===== src/rtl/vga_framebuffer_reader_if.sv =====
// Signal bundle between the VGA framebuffer reader, the frame RAM read port and
// the display pins. The reader side is the master.
interface vga_framebuffer_reader_if #(
  parameter int ADDR_W = 17
);
  logic [ADDR_W-1:0] DP_RAM_addr_out;
  logic [7:0]        DP_RAM_data_out;
  logic [3:0]        VGA_R;
  logic [3:0]        VGA_G;
  logic [3:0]        VGA_B;
  logic              VGA_HS;
  logic              VGA_VS;
  logic              FRAME_START;

  modport master (
    output DP_RAM_addr_out,
    input  DP_RAM_data_out,
    output VGA_R,
    output VGA_G,
    output VGA_B,
    output VGA_HS,
    output VGA_VS,
    output FRAME_START
  );

  modport slave (
    input  DP_RAM_addr_out,
    output DP_RAM_data_out,
    input  VGA_R,
    input  VGA_G,
    input  VGA_B,
    input  VGA_HS,
    input  VGA_VS,
    input  FRAME_START
  );
endinterface


===== src/rtl/vga_framebuffer_reader.sv =====
// 640x480 VGA scan-out of a 320x240 RGB332 frame RAM with 2x2 pixel upscale.
// Three-stage pipeline: counters -> RAM address -> RAM data -> RGB444 pins.
module vga_framebuffer_reader #(
  parameter int H_ACTIVE = 640,
  parameter int H_FP     = 16,
  parameter int H_SYNC   = 96,
  parameter int H_BP     = 48,
  parameter int V_ACTIVE = 480,
  parameter int V_FP     = 10,
  parameter int V_SYNC   = 2,
  parameter int V_BP     = 33,
  parameter int IMG_W    = 320,
  parameter int IMG_H    = 240,
  parameter int ADDR_W   = 17
) (
  input logic                      CLK,
  input logic                      RSTN,
  vga_framebuffer_reader_if.master vga
);
  localparam int H_TOTAL  = H_ACTIVE + H_FP + H_SYNC + H_BP;
  localparam int V_TOTAL  = V_ACTIVE + V_FP + V_SYNC + V_BP;
  localparam int HC_W     = $clog2(H_TOTAL);
  localparam int VC_W     = $clog2(V_TOTAL);
  localparam int X_W      = $clog2(IMG_W);
  localparam int Y_W      = $clog2(IMG_H);
  localparam int HS_FIRST = H_ACTIVE + H_FP;
  localparam int HS_LAST  = HS_FIRST + H_SYNC - 1;
  localparam int VS_FIRST = V_ACTIVE + V_FP;
  localparam int VS_LAST  = VS_FIRST + V_SYNC - 1;

  typedef struct packed {
    logic active;
    logic hs;
    logic vs;
    logic fs;
  } ctrl_t;

  localparam ctrl_t CTRL_IDLE = '{active: 1'b0, hs: 1'b1, vs: 1'b1, fs: 1'b0};

  logic              run;
  logic [HC_W-1:0]   hc;
  logic [VC_W-1:0]   vc;
  ctrl_t             ctrl0;
  ctrl_t             ctrl1;
  ctrl_t             ctrl2;
  logic [X_W-1:0]    x;
  logic [Y_W-1:0]    y;
  logic [ADDR_W-1:0] row_base;
  logic [ADDR_W-1:0] addr0;

  // run holds the counters at 0,0 through the first edge after reset, so the
  // frame (and FRAME_START three clocks later) begins on that edge.
  always_ff @(posedge CLK or negedge RSTN) begin
    // NOTE: state is assigned with <= so every register samples pre-edge values.
    if (!RSTN) begin
      run <= 1'b0;
      hc  <= '0;
      vc  <= '0;
    end else begin
      run <= 1'b1;
      if (run) begin
        if (hc == HC_W'(H_TOTAL - 1)) begin
          hc <= '0;
          vc <= (vc == VC_W'(V_TOTAL - 1)) ? '0 : vc + 1'b1;
        end else begin
          hc <= hc + 1'b1;
        end
      end
    end
  end

  always_comb begin
    // NOTE: all outputs of this block are defaulted first so no path infers a latch.
    ctrl0    = CTRL_IDLE;
    x        = X_W'(hc >> 1);
    y        = Y_W'(vc >> 1);
    row_base = '0;
    addr0    = '0;

    ctrl0.active = run && (hc < HC_W'(H_ACTIVE)) && (vc < VC_W'(V_ACTIVE));
    ctrl0.hs     = !((hc >= HC_W'(HS_FIRST)) && (hc <= HC_W'(HS_LAST)));
    ctrl0.vs     = !((vc >= VC_W'(VS_FIRST)) && (vc <= VC_W'(VS_LAST)));
    ctrl0.fs     = run && (hc == '0) && (vc == '0);

    // y*IMG_W as a sum of shifted copies of y; for 320 this is (y<<8)+(y<<6).
    for (int b = 0; b < ADDR_W; b++) begin
      if (IMG_W[b]) row_base = row_base + (ADDR_W'(y) << b);
    end

    if (ctrl0.active) addr0 = row_base + ADDR_W'(x);
  end

  // Stage 1 drives the RAM address; stage 2 waits out the RAM read latency.
  always_ff @(posedge CLK or negedge RSTN) begin
    if (!RSTN) begin
      vga.DP_RAM_addr_out <= '0;
      ctrl1               <= CTRL_IDLE;
      ctrl2               <= CTRL_IDLE;
    end else begin
      vga.DP_RAM_addr_out <= addr0;
      ctrl1               <= ctrl0;
      ctrl2               <= ctrl1;
    end
  end

  // Stage 3: RGB332 to RGB444 by replicating the top bits; blanking forces black.
  always_ff @(posedge CLK or negedge RSTN) begin
    if (!RSTN) begin
      vga.VGA_R       <= '0;
      vga.VGA_G       <= '0;
      vga.VGA_B       <= '0;
      vga.VGA_HS      <= 1'b1;
      vga.VGA_VS      <= 1'b1;
      vga.FRAME_START <= 1'b0;
    end else begin
      vga.VGA_HS      <= ctrl2.hs;
      vga.VGA_VS      <= ctrl2.vs;
      vga.FRAME_START <= ctrl2.fs;
      if (ctrl2.active) begin
        vga.VGA_R <= {vga.DP_RAM_data_out[7:5], vga.DP_RAM_data_out[7]};
        vga.VGA_G <= {vga.DP_RAM_data_out[4:2], vga.DP_RAM_data_out[4]};
        vga.VGA_B <= {vga.DP_RAM_data_out[1:0], vga.DP_RAM_data_out[1:0]};
      end else begin
        vga.VGA_R <= '0;
        vga.VGA_G <= '0;
        vga.VGA_B <= '0;
      end
    end
  end
endmodule


===== src/flat_wrapper.sv =====
// flat-port wrapper written by rule: the top's interface ports become plain ports
module vga_framebuffer_reader_flat 
#(
  parameter int H_ACTIVE = 640,
  parameter int H_FP     = 16,
  parameter int H_SYNC   = 96,
  parameter int H_BP     = 48,
  parameter int V_ACTIVE = 480,
  parameter int V_FP     = 10,
  parameter int V_SYNC   = 2,
  parameter int V_BP     = 33,
  parameter int IMG_W    = 320,
  parameter int IMG_H    = 240,
  parameter int ADDR_W   = 17
)
  (CLK, RSTN, vga_DP_RAM_addr_out, vga_DP_RAM_data_out, vga_VGA_R, vga_VGA_G, vga_VGA_B, vga_VGA_HS, vga_VGA_VS, vga_FRAME_START);
  vga_framebuffer_reader_if #(.ADDR_W(ADDR_W)) vga_i ();
  input logic CLK;
  input logic RSTN;
  output wire logic [$bits(vga_i.DP_RAM_addr_out)-1:0] vga_DP_RAM_addr_out;
  input wire logic [$bits(vga_i.DP_RAM_data_out)-1:0] vga_DP_RAM_data_out;
  output wire logic [$bits(vga_i.VGA_R)-1:0] vga_VGA_R;
  output wire logic [$bits(vga_i.VGA_G)-1:0] vga_VGA_G;
  output wire logic [$bits(vga_i.VGA_B)-1:0] vga_VGA_B;
  output wire logic [$bits(vga_i.VGA_HS)-1:0] vga_VGA_HS;
  output wire logic [$bits(vga_i.VGA_VS)-1:0] vga_VGA_VS;
  output wire logic [$bits(vga_i.FRAME_START)-1:0] vga_FRAME_START;
  assign vga_DP_RAM_addr_out = vga_i.DP_RAM_addr_out;
  assign vga_i.DP_RAM_data_out = vga_DP_RAM_data_out;
  assign vga_VGA_R = vga_i.VGA_R;
  assign vga_VGA_G = vga_i.VGA_G;
  assign vga_VGA_B = vga_i.VGA_B;
  assign vga_VGA_HS = vga_i.VGA_HS;
  assign vga_VGA_VS = vga_i.VGA_VS;
  assign vga_FRAME_START = vga_i.FRAME_START;
  vga_framebuffer_reader #(.H_ACTIVE(H_ACTIVE), .H_FP(H_FP), .H_SYNC(H_SYNC), .H_BP(H_BP), .V_ACTIVE(V_ACTIVE), .V_FP(V_FP), .V_SYNC(V_SYNC), .V_BP(V_BP), .IMG_W(IMG_W), .IMG_H(IMG_H), .ADDR_W(ADDR_W)) u_core (.CLK(CLK), .RSTN(RSTN), .vga(vga_i));
endmodule

===== config.mk =====
export PLATFORM = asap7
export DESIGN_NAME = vga_framebuffer_reader_flat
export DESIGN_NICKNAME = d
export VERILOG_FILES = /design/src/rtl/vga_framebuffer_reader_if.sv /design/src/rtl/vga_framebuffer_reader.sv /design/src/flat_wrapper.sv
export SDC_FILE = /design/constraint.sdc
export NUM_CORES = 1
export LEC_CHECK = 0
export BUFFER_PORTS_ARGS = -buffer_cell BUFx4_ASAP7_75t_R
export CAP_MARGIN = 30
export CORE_MARGIN = 1.5
export CORE_UTILIZATION = 63
export CORNER = BC
export DETAILED_ROUTE_END_ITERATION = 6
export GPL_ROUTABILITY_DRIVEN = 0
export PLACE_DENSITY = 0.94
export REMOVE_ABC_BUFFERS = 1
export SYNTH_ARGS = -nofsm -noshare
export SYNTH_HDL_FRONTEND = slang
export SYNTH_SLANG_ARGS = --single-unit

===== constraint.sdc =====
# times in ps, capacitances in fF
create_clock -name CLK -period 510 [get_ports CLK]
set_input_delay 51 -clock CLK [delete_from_list [all_inputs] [get_ports CLK]]
set_output_delay 51 -clock CLK [all_outputs]
set_load 10 [all_outputs]

-- Word level (Yosys, flattened, before mapping)
Index checks and enable logic that the tools add are counted.
- multiplexer cells: 6
- reduce and logical (&&, ||, !) cells: 11
- $lt $le $gt $ge: 6
- equality and inequality tests: 2
- add/subtract/negate cells: 4
- operators with widths (cell ; number):
    $add 10x1->10 const B ; 2
    $eq 10x10->1 const B ; 2
    $logic_not 10->1 ; 2
    $mux 10 ; 2
    $add 14x16->17 ; 1
    $add 17x9->17 ; 1
    $mux 17 ; 1
    $mux 4 ; 3
    $ge 10x10->1 const B ; 1
    $ge 10x9->1 const B ; 1
    $le 10x10->1 const B ; 1
    $le 10x9->1 const B ; 1
    $lt 10x10->1 const B ; 1
    $lt 10x9->1 const B ; 1
    $logic_and 1x1->1 ; 6
    $logic_not 1->1 ; 2
    $reduce_and 2->1 ; 1
- input port bits: 10
- logic and storage cells: 47
- register bits: 61

-- Longest topological paths before layout
Gate-level depths: netlist of the first run.
- depth after elaboration: 4
- depth in mapped cells: 9

-- Least setup slack after synthesis of the first run
OpenSTA, ideal clock, no wires.
- path type: register -> register
- start: register u_core.vc[3]
- end: register u_core.vga.DP_RAM_addr_out[12] (netlist name)
- required time: 495.4 ps
- period minus slack after synthesis: 270.5 ps
- setup slack: 239.5 ps
- path buffers: 0
- cell stages (with the launch flop): 8
- arrival: 255.9 ps
- setup time: 14.6 ps
- cell sequence: DFFASRHQNx1 FAx1 AND2x2 FAx1 INVx1 AO32x1 XOR2x2 AND2x2
- cells in the longest elaborated chain, start to end: 3
- elaborated cells between the ends (all ways): 5
- those cells by class: 2 x add/sub; 1 x order compare; 1 x mux; 1 x reduce/logical
- RTL lines (item ; RTL line ; source):
    start, declared ; vga_framebuffer_reader.sv:42 ; logic [VC_W-1:0] vc;
    start signal, assigned ; vga_framebuffer_reader.sv:64 ; vc <= (vc == VC_W'(V_TOTAL - 1)) ? '0 : vc + 1'b1;
    $add 14x16->17 / $lt 10x9->1 (equally long branches) ; vga_framebuffer_reader.sv:87, vga_framebuffer_reader.sv:80 ;
    $add 17x9->17 / $logic_and 1x1->1 (equally long branches) ; vga_framebuffer_reader.sv:90, vga_framebuffer_reader.sv:80 ;
    $mux 17 * ; vga_framebuffer_reader.sv:90 ; if (ctrl0.active) addr0 = row_base + ADDR_W'(x);
    named net u_core.addr0[12] ; vga_framebuffer_reader.sv:49 ; logic [ADDR_W-1:0] addr0;
The timed path passes the listed nets; every way through them passes the cells marked *.
A chain may end at the register's enable or synchronous reset.

-- Worst setup path after layout of the first run
- start: register u_core.vc[1]
- end: register u_core.vga.DP_RAM_addr_out[12] (netlist name)
- cells in the longest elaborated chain, start to end: 3
- elaborated cells between the ends (all ways): 5
- those cells by class: 2 x add/sub; 1 x order compare; 1 x mux; 1 x reduce/logical
- RTL lines (item ; RTL line):
    $add 14x16->17 / $lt 10x9->1 (equally long branches) ; vga_framebuffer_reader.sv:87, vga_framebuffer_reader.sv:80
    $add 17x9->17 / $logic_and 1x1->1 (equally long branches) ; vga_framebuffer_reader.sv:90, vga_framebuffer_reader.sv:80
    $mux 17 * ; vga_framebuffer_reader.sv:90
    named net u_core.addr0[12] ; vga_framebuffer_reader.sv:49
Marked as above.

==> flow_metrics.tcl, run 1 <==
set metrics [dict create \
    cts_resized 0 \
    core_um2 67.36 \
    grt_max_degree 58 \
    power.clock.fraction 0.318 \
    p_comb_frac 0.242 \
    cts_buffers 9 \
    fin_skew_ps 4.284 \
    finalHoldViolations 0 \
    sequentialPowerShare 0.440 \
    critPathKind "register to register" \
    power_density_nw_per_um2 7320 \
    finalPower_uw 383.0 \
    rsz0062_at_grt "false" \
    drt-m2-wl_um 231 \
    leakage_nw 26.26 \
    cp-startpoint "u_core.vc[1]" \
    crit_arrival_ps 330 \
    max_cap_violations 0 \
    synth_warnings 1 \
    synth.avg_cell_area_um2 0.1493 \
    grt_pass1_wl_mm 1.188 \
    cts_hold_buf 0 \
    dp_hpwl_um 532.9 \
    clockBufferDepth 2 \
    fin_crit_sh 0.5819 \
    die_w_um 11.35 \
    clockRootBuffer "BUFx2" \
    cts_tree "built" \
    drv_slew 0 \
    min_period_ps 296.8 \
    p_int_uw 236.3 \
    fin_hold_ws_ps 7.017 \
    io_pins 42 \
    routed_via_density 6.152 \
    synthesis.instances 294 \
    synth-seq-cells 57 \
    tightestPinTransition_ps 162.2 \
    grtUsageTotal 0.07133 \
    syn_area_um2 43.90 \
    r2r-start "u_core.vc[1]" \
    outcome "complete, no violations" \
    drc_errors 0 \
    cts_setup_buffers 0 \
    routed-wl-m3_um 378 \
    first_pass_iters 3 \
    clock.fmax_mhz 3370 \
    fin_setup_tns_ps 0 \
    synth_top_area_frac 0.4922 \
    area_growth_pct 19.20 \
    row_count 30 \
    setup_viol 0 \
    crit_path_end_kind "register" \
    synth.distinct_cells 33 \
    die_y_um 11.35 \
    worstPathRequired_ps 543 \
    yosys.area.top_type "DFFASRHQNx1" \
    portBuffers 41 \
    avgRoutedWirePerCell_um 1.560 \
    route.m4.wl_um 72 \
    ys_seq_area_frac 0.4922 \
    switchingPower_uw 146.7 \
    htreeDepth 3 \
    grt_overflow 0 \
    startpoint_type "register" \
    critical_path_peak_fanout 12 \
    irDropWorstVdd_mv 3.004 \
    vias 2756 \
    antenna_left 0 \
    cts_sinks 57 \
    nets 396 \
    sw_frac_of_total 0.3829 \
    grt_pass1_vias 2636 \
    initialDrtViolationCount 110 \
    worst_skew_pair.late_latency_ps 46 \
    synth_top_cells_by_area "DFFASRHQNx1 (49%), INVx1 (5.0%), XOR2x2 (4.7%)" \
    dieArea_um2 128.8 \
    relSlewSlack 0.4932 \
    start_util 0.6517 \
    holdCritPathClass "input pin to asynchronous set/reset pin" \
    clk_pin_slew_ps 26 \
    drive_gt1_frac 0.3067 \
    drt_wl_total_um 699 \
    num_antenna_cells 0 \
]
[Yosys cell counts (all sizes together)]
library cell / n
DFFASRHQN: 57
INV: 51
BUF: 20
AND2: 19
OR3: 18
NOR2: 16
XOR2: 13
AND3: 12
NAND2: 11
XNOR2: 11
AO21: 10
OAI21: 8
OR2: 7
OR5: 7
AND4: 5
OA211: 4
OR4: 4
AND5: 3
AO32: 3
AOI211: 3
AOI21: 3
FA: 3
MAJ: 2
OA31: 2
NAND3: 1
TIEHI: 1
[critical path, stage by stage (launching register included)]
cell	delay [ps]
DFFASRHQNx1	77
FAx1	74
AND2x2	31
FAx1	22
INVx1	10
AO32x1	29
XOR2x2	27
AND2x2	14
[kinds of logic after synthesis]
logic type	synth area share
AND/OR/NAND/NOR	0.2232
adder cells (fa/ha/maj)	0.01993
flip-flops	0.4922
XOR/XNOR	0.08834
AO/OA/AOI/OAI	0.08967
other	0.0009963
buffers and inverters	0.08569
[cells in the final DEF, fill, tap and decap left out, types with 3 or more instances in the layout]
cell type and instances:
AOI211x1 3, OA211x2 4, OR3x1 15, AND2x2 19, XOR2x2 13, OR3x4 3
NAND2x1 10, NOR2x1 16, XNOR2x2 9, FAx1 3, OAI21x1 8, AND4x1 5
TIEHIx1 58, OR4x1 3, INVx1 50, AO21x1 10, BUFx4 41, AND5x1 3
OR2x2 6, AND3x1 12, AO32x1 3, BUFx2 9, AOI21x1 3, DFFASRHQNx1 57
OR5x1 7
[power groups by stage]
stage	sequential, mW	clock (mW)	combinational [mW]
after floorplan	0.169	0	0.0713
after global placement	0.172	0	0.0915
after detailed placement	0.172	0	0.0928
after CTS	0.168	0.122	0.0930
after global routing	0.170	0.127	0.0964
final	0.168	0.122	0.0927
[flip-flops by register name, summed over array words and instances (netlist names)]
| signal | flops |
|---|---|
| u_core.ctrl1 | 4 |
| u_core.vga.VGA_G | 3 |
| u_core.hc | 10 |
| u_core.vga.FRAME_START | 1 |
| u_core.vga.VGA_VS | 1 |
| u_core.vga.VGA_HS | 1 |
| u_core.run | 1 |
| u_core.ctrl2 | 4 |
| u_core.vc | 10 |
| u_core.vga.VGA_R | 3 |
| u_core.vga.VGA_B | 2 |
| u_core.vga.DP_RAM_addr_out | 17 |
[path summary, 6_finish.rpt]
kind / endpoint / depth (start not counted) / slack (ps)
worst max-delay path: u_core.vga.DP_RAM_addr_out[12] / 7 / 213
max in group asynchronous: u_core.vga.VGA_VS / 1 / 415
worst max register to register: u_core.vga.DP_RAM_addr_out[12] / 7 / 213
min in group CLK: u_core.vga.VGA_G[2] / 2 / 21
worst min register to register: u_core.ctrl2[1] / 1 / 28
worst min-delay path: u_core.vc[4] / 1 / 7
[through the flow]
step	std cells	worst slack, ps	cell area [µm²]	util
floorplan	331	237.6	44.88	-
finish	448	213.2	52.33	0.7768
global route	448	203.2	52.33	0.7768
global placement	432	228.4	50.81	0.7543
CTS	448	213.7	52.33	0.7768
detailed placement	432	221.1	50.81	0.7543
[layer usage]
layer	part of all wire	vias up	global-route usage
M2	0.33	1505	0.1487
M6	0	0	0
M7	0	-	0
M3	0.54	171	0.1527
M4	0.10	27	0.02778
M1	-	1053	-
M5	0.023	0	0.01782
[cell type report]
type,count,area [µm²]
clock buffers,11,1.064
well taps,60,1.750
inverters,51,2.245
multi-input cells,165,18.49
tie cells,58,2.537
flip-flops and latches,57,21.61
repair buffers,41,4.184
clock inverters,5,0.4520
fillers,276,15.03
(Power assumes the default switching activity.)
==> run 2, diff against run 1 <==
- CORE_UTILIZATION: 63 -> 53
- PLACE_DENSITY: 0.94 -> 0.85
- clock period: 510 -> 245 ps (I/O delays scaled with it)
==> run 2 against run 1 <==
  * The run now ends with hold timing unresolved
  * Register-to-register slack lost 210 ps
  * Utilization shrank 9.2 points
  * Sequential share of layout area shrank 2.3 points
  * Largest power group unchanged
  * Count of clock-buffer cells in the layout is the same
  * Via count grew 5.6%
  * Sequential power grew 85%
  * Routed wire length grew 6.3%
  * Power grew 120%
  * Worst setup slack lost 210 ps
==> flow_metrics.tcl, run 2 (same netlist as run 1, synthesis figures left out) <==
set metrics [dict create \
    outcome "complete, but fails checks" \
    violations "hold timing" \
    fin_crit_sh 0.9982 \
    die_y_um 12.10 \
    final_cell_mix "TIEHIx1 (58), DFFASRHQNx1 (57), INVx1 (50)" \
    cts_resized 0 \
    clockRootBuffer "BUFx2" \
    leakage_nw 29.63 \
    fin_skew_ps 4.958 \
    critical_path_peak_fanout 3 \
    initialDrtViolationCount 70 \
    fin_area_um2 55.35 \
    place_ws_ps -0.08961 \
    holdCritPathClass "input pin to asynchronous set/reset pin" \
    finalHoldViolations 3 \
    htreeDepth 3 \
    grtUsageTotal 0.06536 \
    nets 430 \
    die_w_um 12.10 \
    antenna_left 0 \
    worstPathRequired_ps 278 \
    grt_overflow 0 \
    drc_errors 0 \
    fin_hold_ws_ps -6.372 \
    dp_hpwl_um 558.4 \
    route.m4.wl_um 67 \
    worst-r2r-cell-count 7 \
    clk_pin_slew_ps 27 \
    reg.largest.list "u_core.vga.DP_RAM_addr_out: 17 flops, u_core.hc: 10 flops, u_core.vc: 10 flops" \
    cts_sinks 57 \
    grt_max_degree 58 \
    layout_commonest_cell "TIEHIx1" \
    start_util 0.5431 \
    drv_slew 0 \
    tightestPinTransition_ps 135.9 \
    startpoint_type "register" \
    dieArea_um2 146.4 \
    row_count 33 \
    final_util 0.6847 \
    seq_area_um2 21.61 \
    crit_arrival_ps 277 \
    grt_pass1_wl_mm 1.275 \
    portBuffers 41 \
    max_cap_violations 0 \
    rsz0062_at_grt "true" \
    grt_pass1_vias 2815 \
    io_pins 42 \
    vias 2909 \
    drt-m2-wl_um 265 \
    multi_input_area_um2 18.49 \
    num_antenna_cells 0 \
    irDropWorstVdd_mv 5.450 \
    area_growth_pct 26.07 \
    fin_ws_ps 0.4373 \
    relSlewSlack 0.5752 \
    drive_gt1_frac 0.3626 \
    routed_via_density 5.961 \
    critPathKind "register to register" \
    avgRoutedWirePerCell_um 1.523 \
    clockBufferDepth 2 \
    largest_reg_flops 17 \
    fillers 374 \
    cts_buffers 9 \
    core_um2 80.83 \
    routed-wl-m3_um 393 \
    worst_skew_pair.late_latency_ps 47 \
    drt_wl_total_um 743 \
    crit_path_end_kind "register" \
    regMostFlops "u_core.vga.DP_RAM_addr_out" \
    power_density_nw_per_um2 15140 \
    clock.fmax_mhz 4089 \
    cts_tree "built" \
    min_period_ps 244.6 \
    first_pass_iters 4 \
    setup_viol 0 \
    place_area_um2 53.09 \
]
==> run 2: changes by cell type in the layout (fill, tap and decap cells not counted) <==
| cell | change |
|---|---|
| BUFx2 | +9 |
| BUFx3 | +25 |
==> run 2: per-layer routing <==
layer	GRT usage	vias up	part of all wire
M3	0.1396	173	0.53
M6	0	0	0
M1	-	1120	-
M4	0.02097	24	0.090
M5	0.02104	0	0.022
M7	0	-	0
M2	0.1361	1592	0.36
==> run 2: path summary, 6_finish.rpt <==
path,start,to,slack (ps)
worst max-delay path,u_core.vc[3],u_core.vga.DP_RAM_addr_out[12],0.4
worst min-delay path,RSTN,u_core.vc[7],-6
worst max register to register,u_core.vc[3],u_core.vga.DP_RAM_addr_out[12],0.4
worst min register to register,u_core.ctrl2[1],u_core.vga.VGA_VS,29
max in group asynchronous,RSTN,u_core.ctrl2[1],175
min in group CLK,vga_DP_RAM_data_out[5],u_core.vga.VGA_R[1],5
==> run 2: metrics by stage <==
stage,power [mW],TNS (ps),cells
detailed placement,0.5864,-0.08961,462
global route,0.8648,-22.50,488
floorplan,0.4992,-68.21,331
finish,0.8380,0,488
CTS,0.8399,0,488
global placement,0.5823,0,462
==> run 2: cell type report <==
cell class,instances,area share
clock buffers,11,0.01923
clock inverters,5,0.008166
inverters,51,0.04057
multi-input cells,165,0.3340
flip-flops and latches,57,0.3904
well taps,66,0.03477
tie cells,58,0.04584
repair buffers,75,0.1270
==> run 2: report_power, final <==
| part | total, mW | switching [mW] | internal, mW |
|---|---|---|---|
| clock | 0.256 | 0.148 | 0.109 |
| sequential | 0.311 | 0.0181 | 0.293 |
| combinational | 0.271 | 0.151 | 0.120 |
| total | 0.838 | 0.317 | 0.521 |
==> run 2: what timing repair did <==
| action | in CTS | in global routing |
|---|---|---|
| setup endpoints to repair | 2 | 5 |
| pin swaps | 3 | 1 |
| setup buffers | 1 | 0 |
| hold buffers | 9 | 0 |
| endpoints found under the hold margin | 41 | 0 |
==> run 2: worst max-delay path, cell delays in order, from the launching register on <==
cell and delay [ps]:
DFFASRHQNx1 52, FAx1 60, AND2x2 25, FAx1 19, INVx1 9, AO32x1 26
XOR2x2 26, AND2x2 14
==> run 3, diff against run 2 <==
- MAX_ROUTING_LAYER: default -> M5
==> run 3 against run 2 <==
  * The flow finishes with violations (setup timing)
  * Largest cell class unchanged
  * Final cell count increased by 0.20%
  * Die area unchanged
  * Largest power group unchanged
  * Worst setup slack worse by 2.0 ps
==> flow_metrics.tcl, run 3 (same netlist as run 1, synthesis figures left out) <==
set metrics [dict create \
    dieArea_um2 146.4 \
    layout_commonest_cell "TIEHIx1" \
    max_cap_violations 0 \
    fin_ws_ps -1.547 \
    drc_errors 0 \
    fin_area_um2 55.42 \
    htreeDepth 3 \
    io_pins 42 \
    routed_via_density 5.971 \
    reg.largest.list "u_core.vga.DP_RAM_addr_out: 17 flops, u_core.hc: 10 flops, u_core.vc: 10 flops" \
    tightestPinTransition_ps 142.7 \
    core_um2 80.83 \
    fillers 379 \
    cts_resized 0 \
    leakage_nw 29.67 \
    cts_sinks 57 \
    gr-usage-m4 0.02070 \
    row_count 33 \
    gr-usage-m2 0.1365 \
    place_ws_ps 0.3916 \
    initialDrtViolationCount 135 \
    clockRootBuffer "BUFx2" \
    violations "setup timing" \
    start_util 0.5431 \
    fin_skew_ps 4.458 \
    clockBufferDepth 2 \
    irDropWorstVdd_mv 5.413 \
    worstPathRequired_ps 277 \
    holdCritPathClass "input pin to register" \
    grt_overflow 0 \
    drive_gt1_frac 0.3641 \
    multi_input_area_um2 18.49 \
    clk_pin_slew_ps 25 \
    grt_pass1_vias 2777 \
    vias 2920 \
    first_pass_iters 4 \
    cts_buffers 9 \
    nets 431 \
    antenna_left 0 \
    crit_arrival_ps 279 \
    final_cell_mix "TIEHIx1 (58), DFFASRHQNx1 (57), INVx1 (50)" \
    dp_hpwl_um 563.8 \
    num_antenna_cells 0 \
    crit_path_end_kind "register" \
    rrSetupSlack_ps -2 \
    drt_wl_total_um 741 \
    worst_skew_pair.late_latency_ps 46 \
    relSlewSlack 0.5540 \
    top_usage_layer "M2" \
    seq_area_um2 21.61 \
    rsz0062_at_grt "true" \
    die_y_um 12.10 \
    critPathKind "register to register" \
    fin_crit_sh 1.006 \
    power_density_nw_per_um2 15110 \
    setup_viol 2 \
    cts_tree "built" \
    min_period_ps 246.5 \
    outcome "complete, but fails checks" \
    regMostFlops "u_core.vga.DP_RAM_addr_out" \
    grt_max_degree 58 \
    area_growth_pct 26.24 \
    startpoint_type "register" \
    critical_path_peak_fanout 4 \
    die_w_um 12.10 \
    grt_pass1_wl_mm 1.257 \
    finalHoldViolations 0 \
    avgRoutedWirePerCell_um 1.515 \
    largest_reg_flops 17 \
    drv_slew 0 \
    clock.fmax_mhz 4056 \
    grtUsageTotal 0.08473 \
    portBuffers 41 \
    place_area_um2 53.09 \
    grt_use_m3 0.1353 \
]
==> run 3: metal layers <==
layer | wire length [µm] | up-vias | part of all wire
M3 | 387 | 180 | 0.52
M7 | 0 | - | 0
M4 | 66 | 22 | 0.089
M5 | 25 | 0 | 0.034
M6 | 0 | 0 | 0
M1 | - | 1122 | -
M2 | 261 | 1596 | 0.35
==> run 3: power breakdown <==
group          internal, mW  switching [mW]
Sequential            0.293          0.0185
Combinational         0.120           0.152
Clock                 0.109           0.145
Total                 0.521           0.316
==> run 3: repair_timing <==
item                                    4_1_cts  5_1_grt
endpoints found under the setup margin        2        4
hold buffers                                  9        1
pin swaps                                     5        1
setup buffers                                 1        0
cloned                                        0        0
hold endpoints to repair                     34        3
==> run 3: worst max-delay path, stage by stage (launching register included) <==
cell         delay (ps)
DFFASRHQNx1          53
FAx1                 63
AND2x2               27
FAx1                 19
INVx1                 9
AO32x1               24
XOR2x2               25
AND2x2               14
==> run 3: final cells by class <==
| cell class | instances | area share |
|---|---|---|
| multi-input cells | 165 | 0.3336 |
| inverters | 51 | 0.04052 |
| clock buffers | 11 | 0.01921 |
| tie cells | 58 | 0.04578 |
| well taps | 66 | 0.03473 |
| clock inverters | 5 | 0.008156 |
| repair buffers | 76 | 0.1281 |
| flip-flops and latches | 57 | 0.3899 |
==> run 3: worst paths after layout <==
path,startpoint,cells past startpoint,end
worst min-delay path,vga_DP_RAM_data_out[4],3,u_core.vga.VGA_G[0]
worst max-delay path,u_core.vc[3],7,u_core.vga.DP_RAM_addr_out[12]
worst max register to register,u_core.vc[3],7,u_core.vga.DP_RAM_addr_out[12]
worst min register to register,u_core.ctrl1[0],1,u_core.ctrl2[0]
min in group asynchronous,RSTN,3,u_core.vc[7]
max in group asynchronous,RSTN,3,u_core.ctrl2[1]
==> run 3: through the flow <==
stage          TNS [ps]  utilization  power (mW)  instances  hold slack [ps]
2_1_floorplan    -68.21            -      0.4992        331           -1.292
3_3_place_gp          0       0.6567      0.5823        462            30.95
3_5_place_dp          0       0.6567      0.5872        462            31.07
4_1_cts         -0.2034       0.6847      0.8398        488            4.035
5_1_grt          -20.01       0.6856      0.8655        489            1.496
6_report         -2.845       0.6856      0.8375        489            5.121
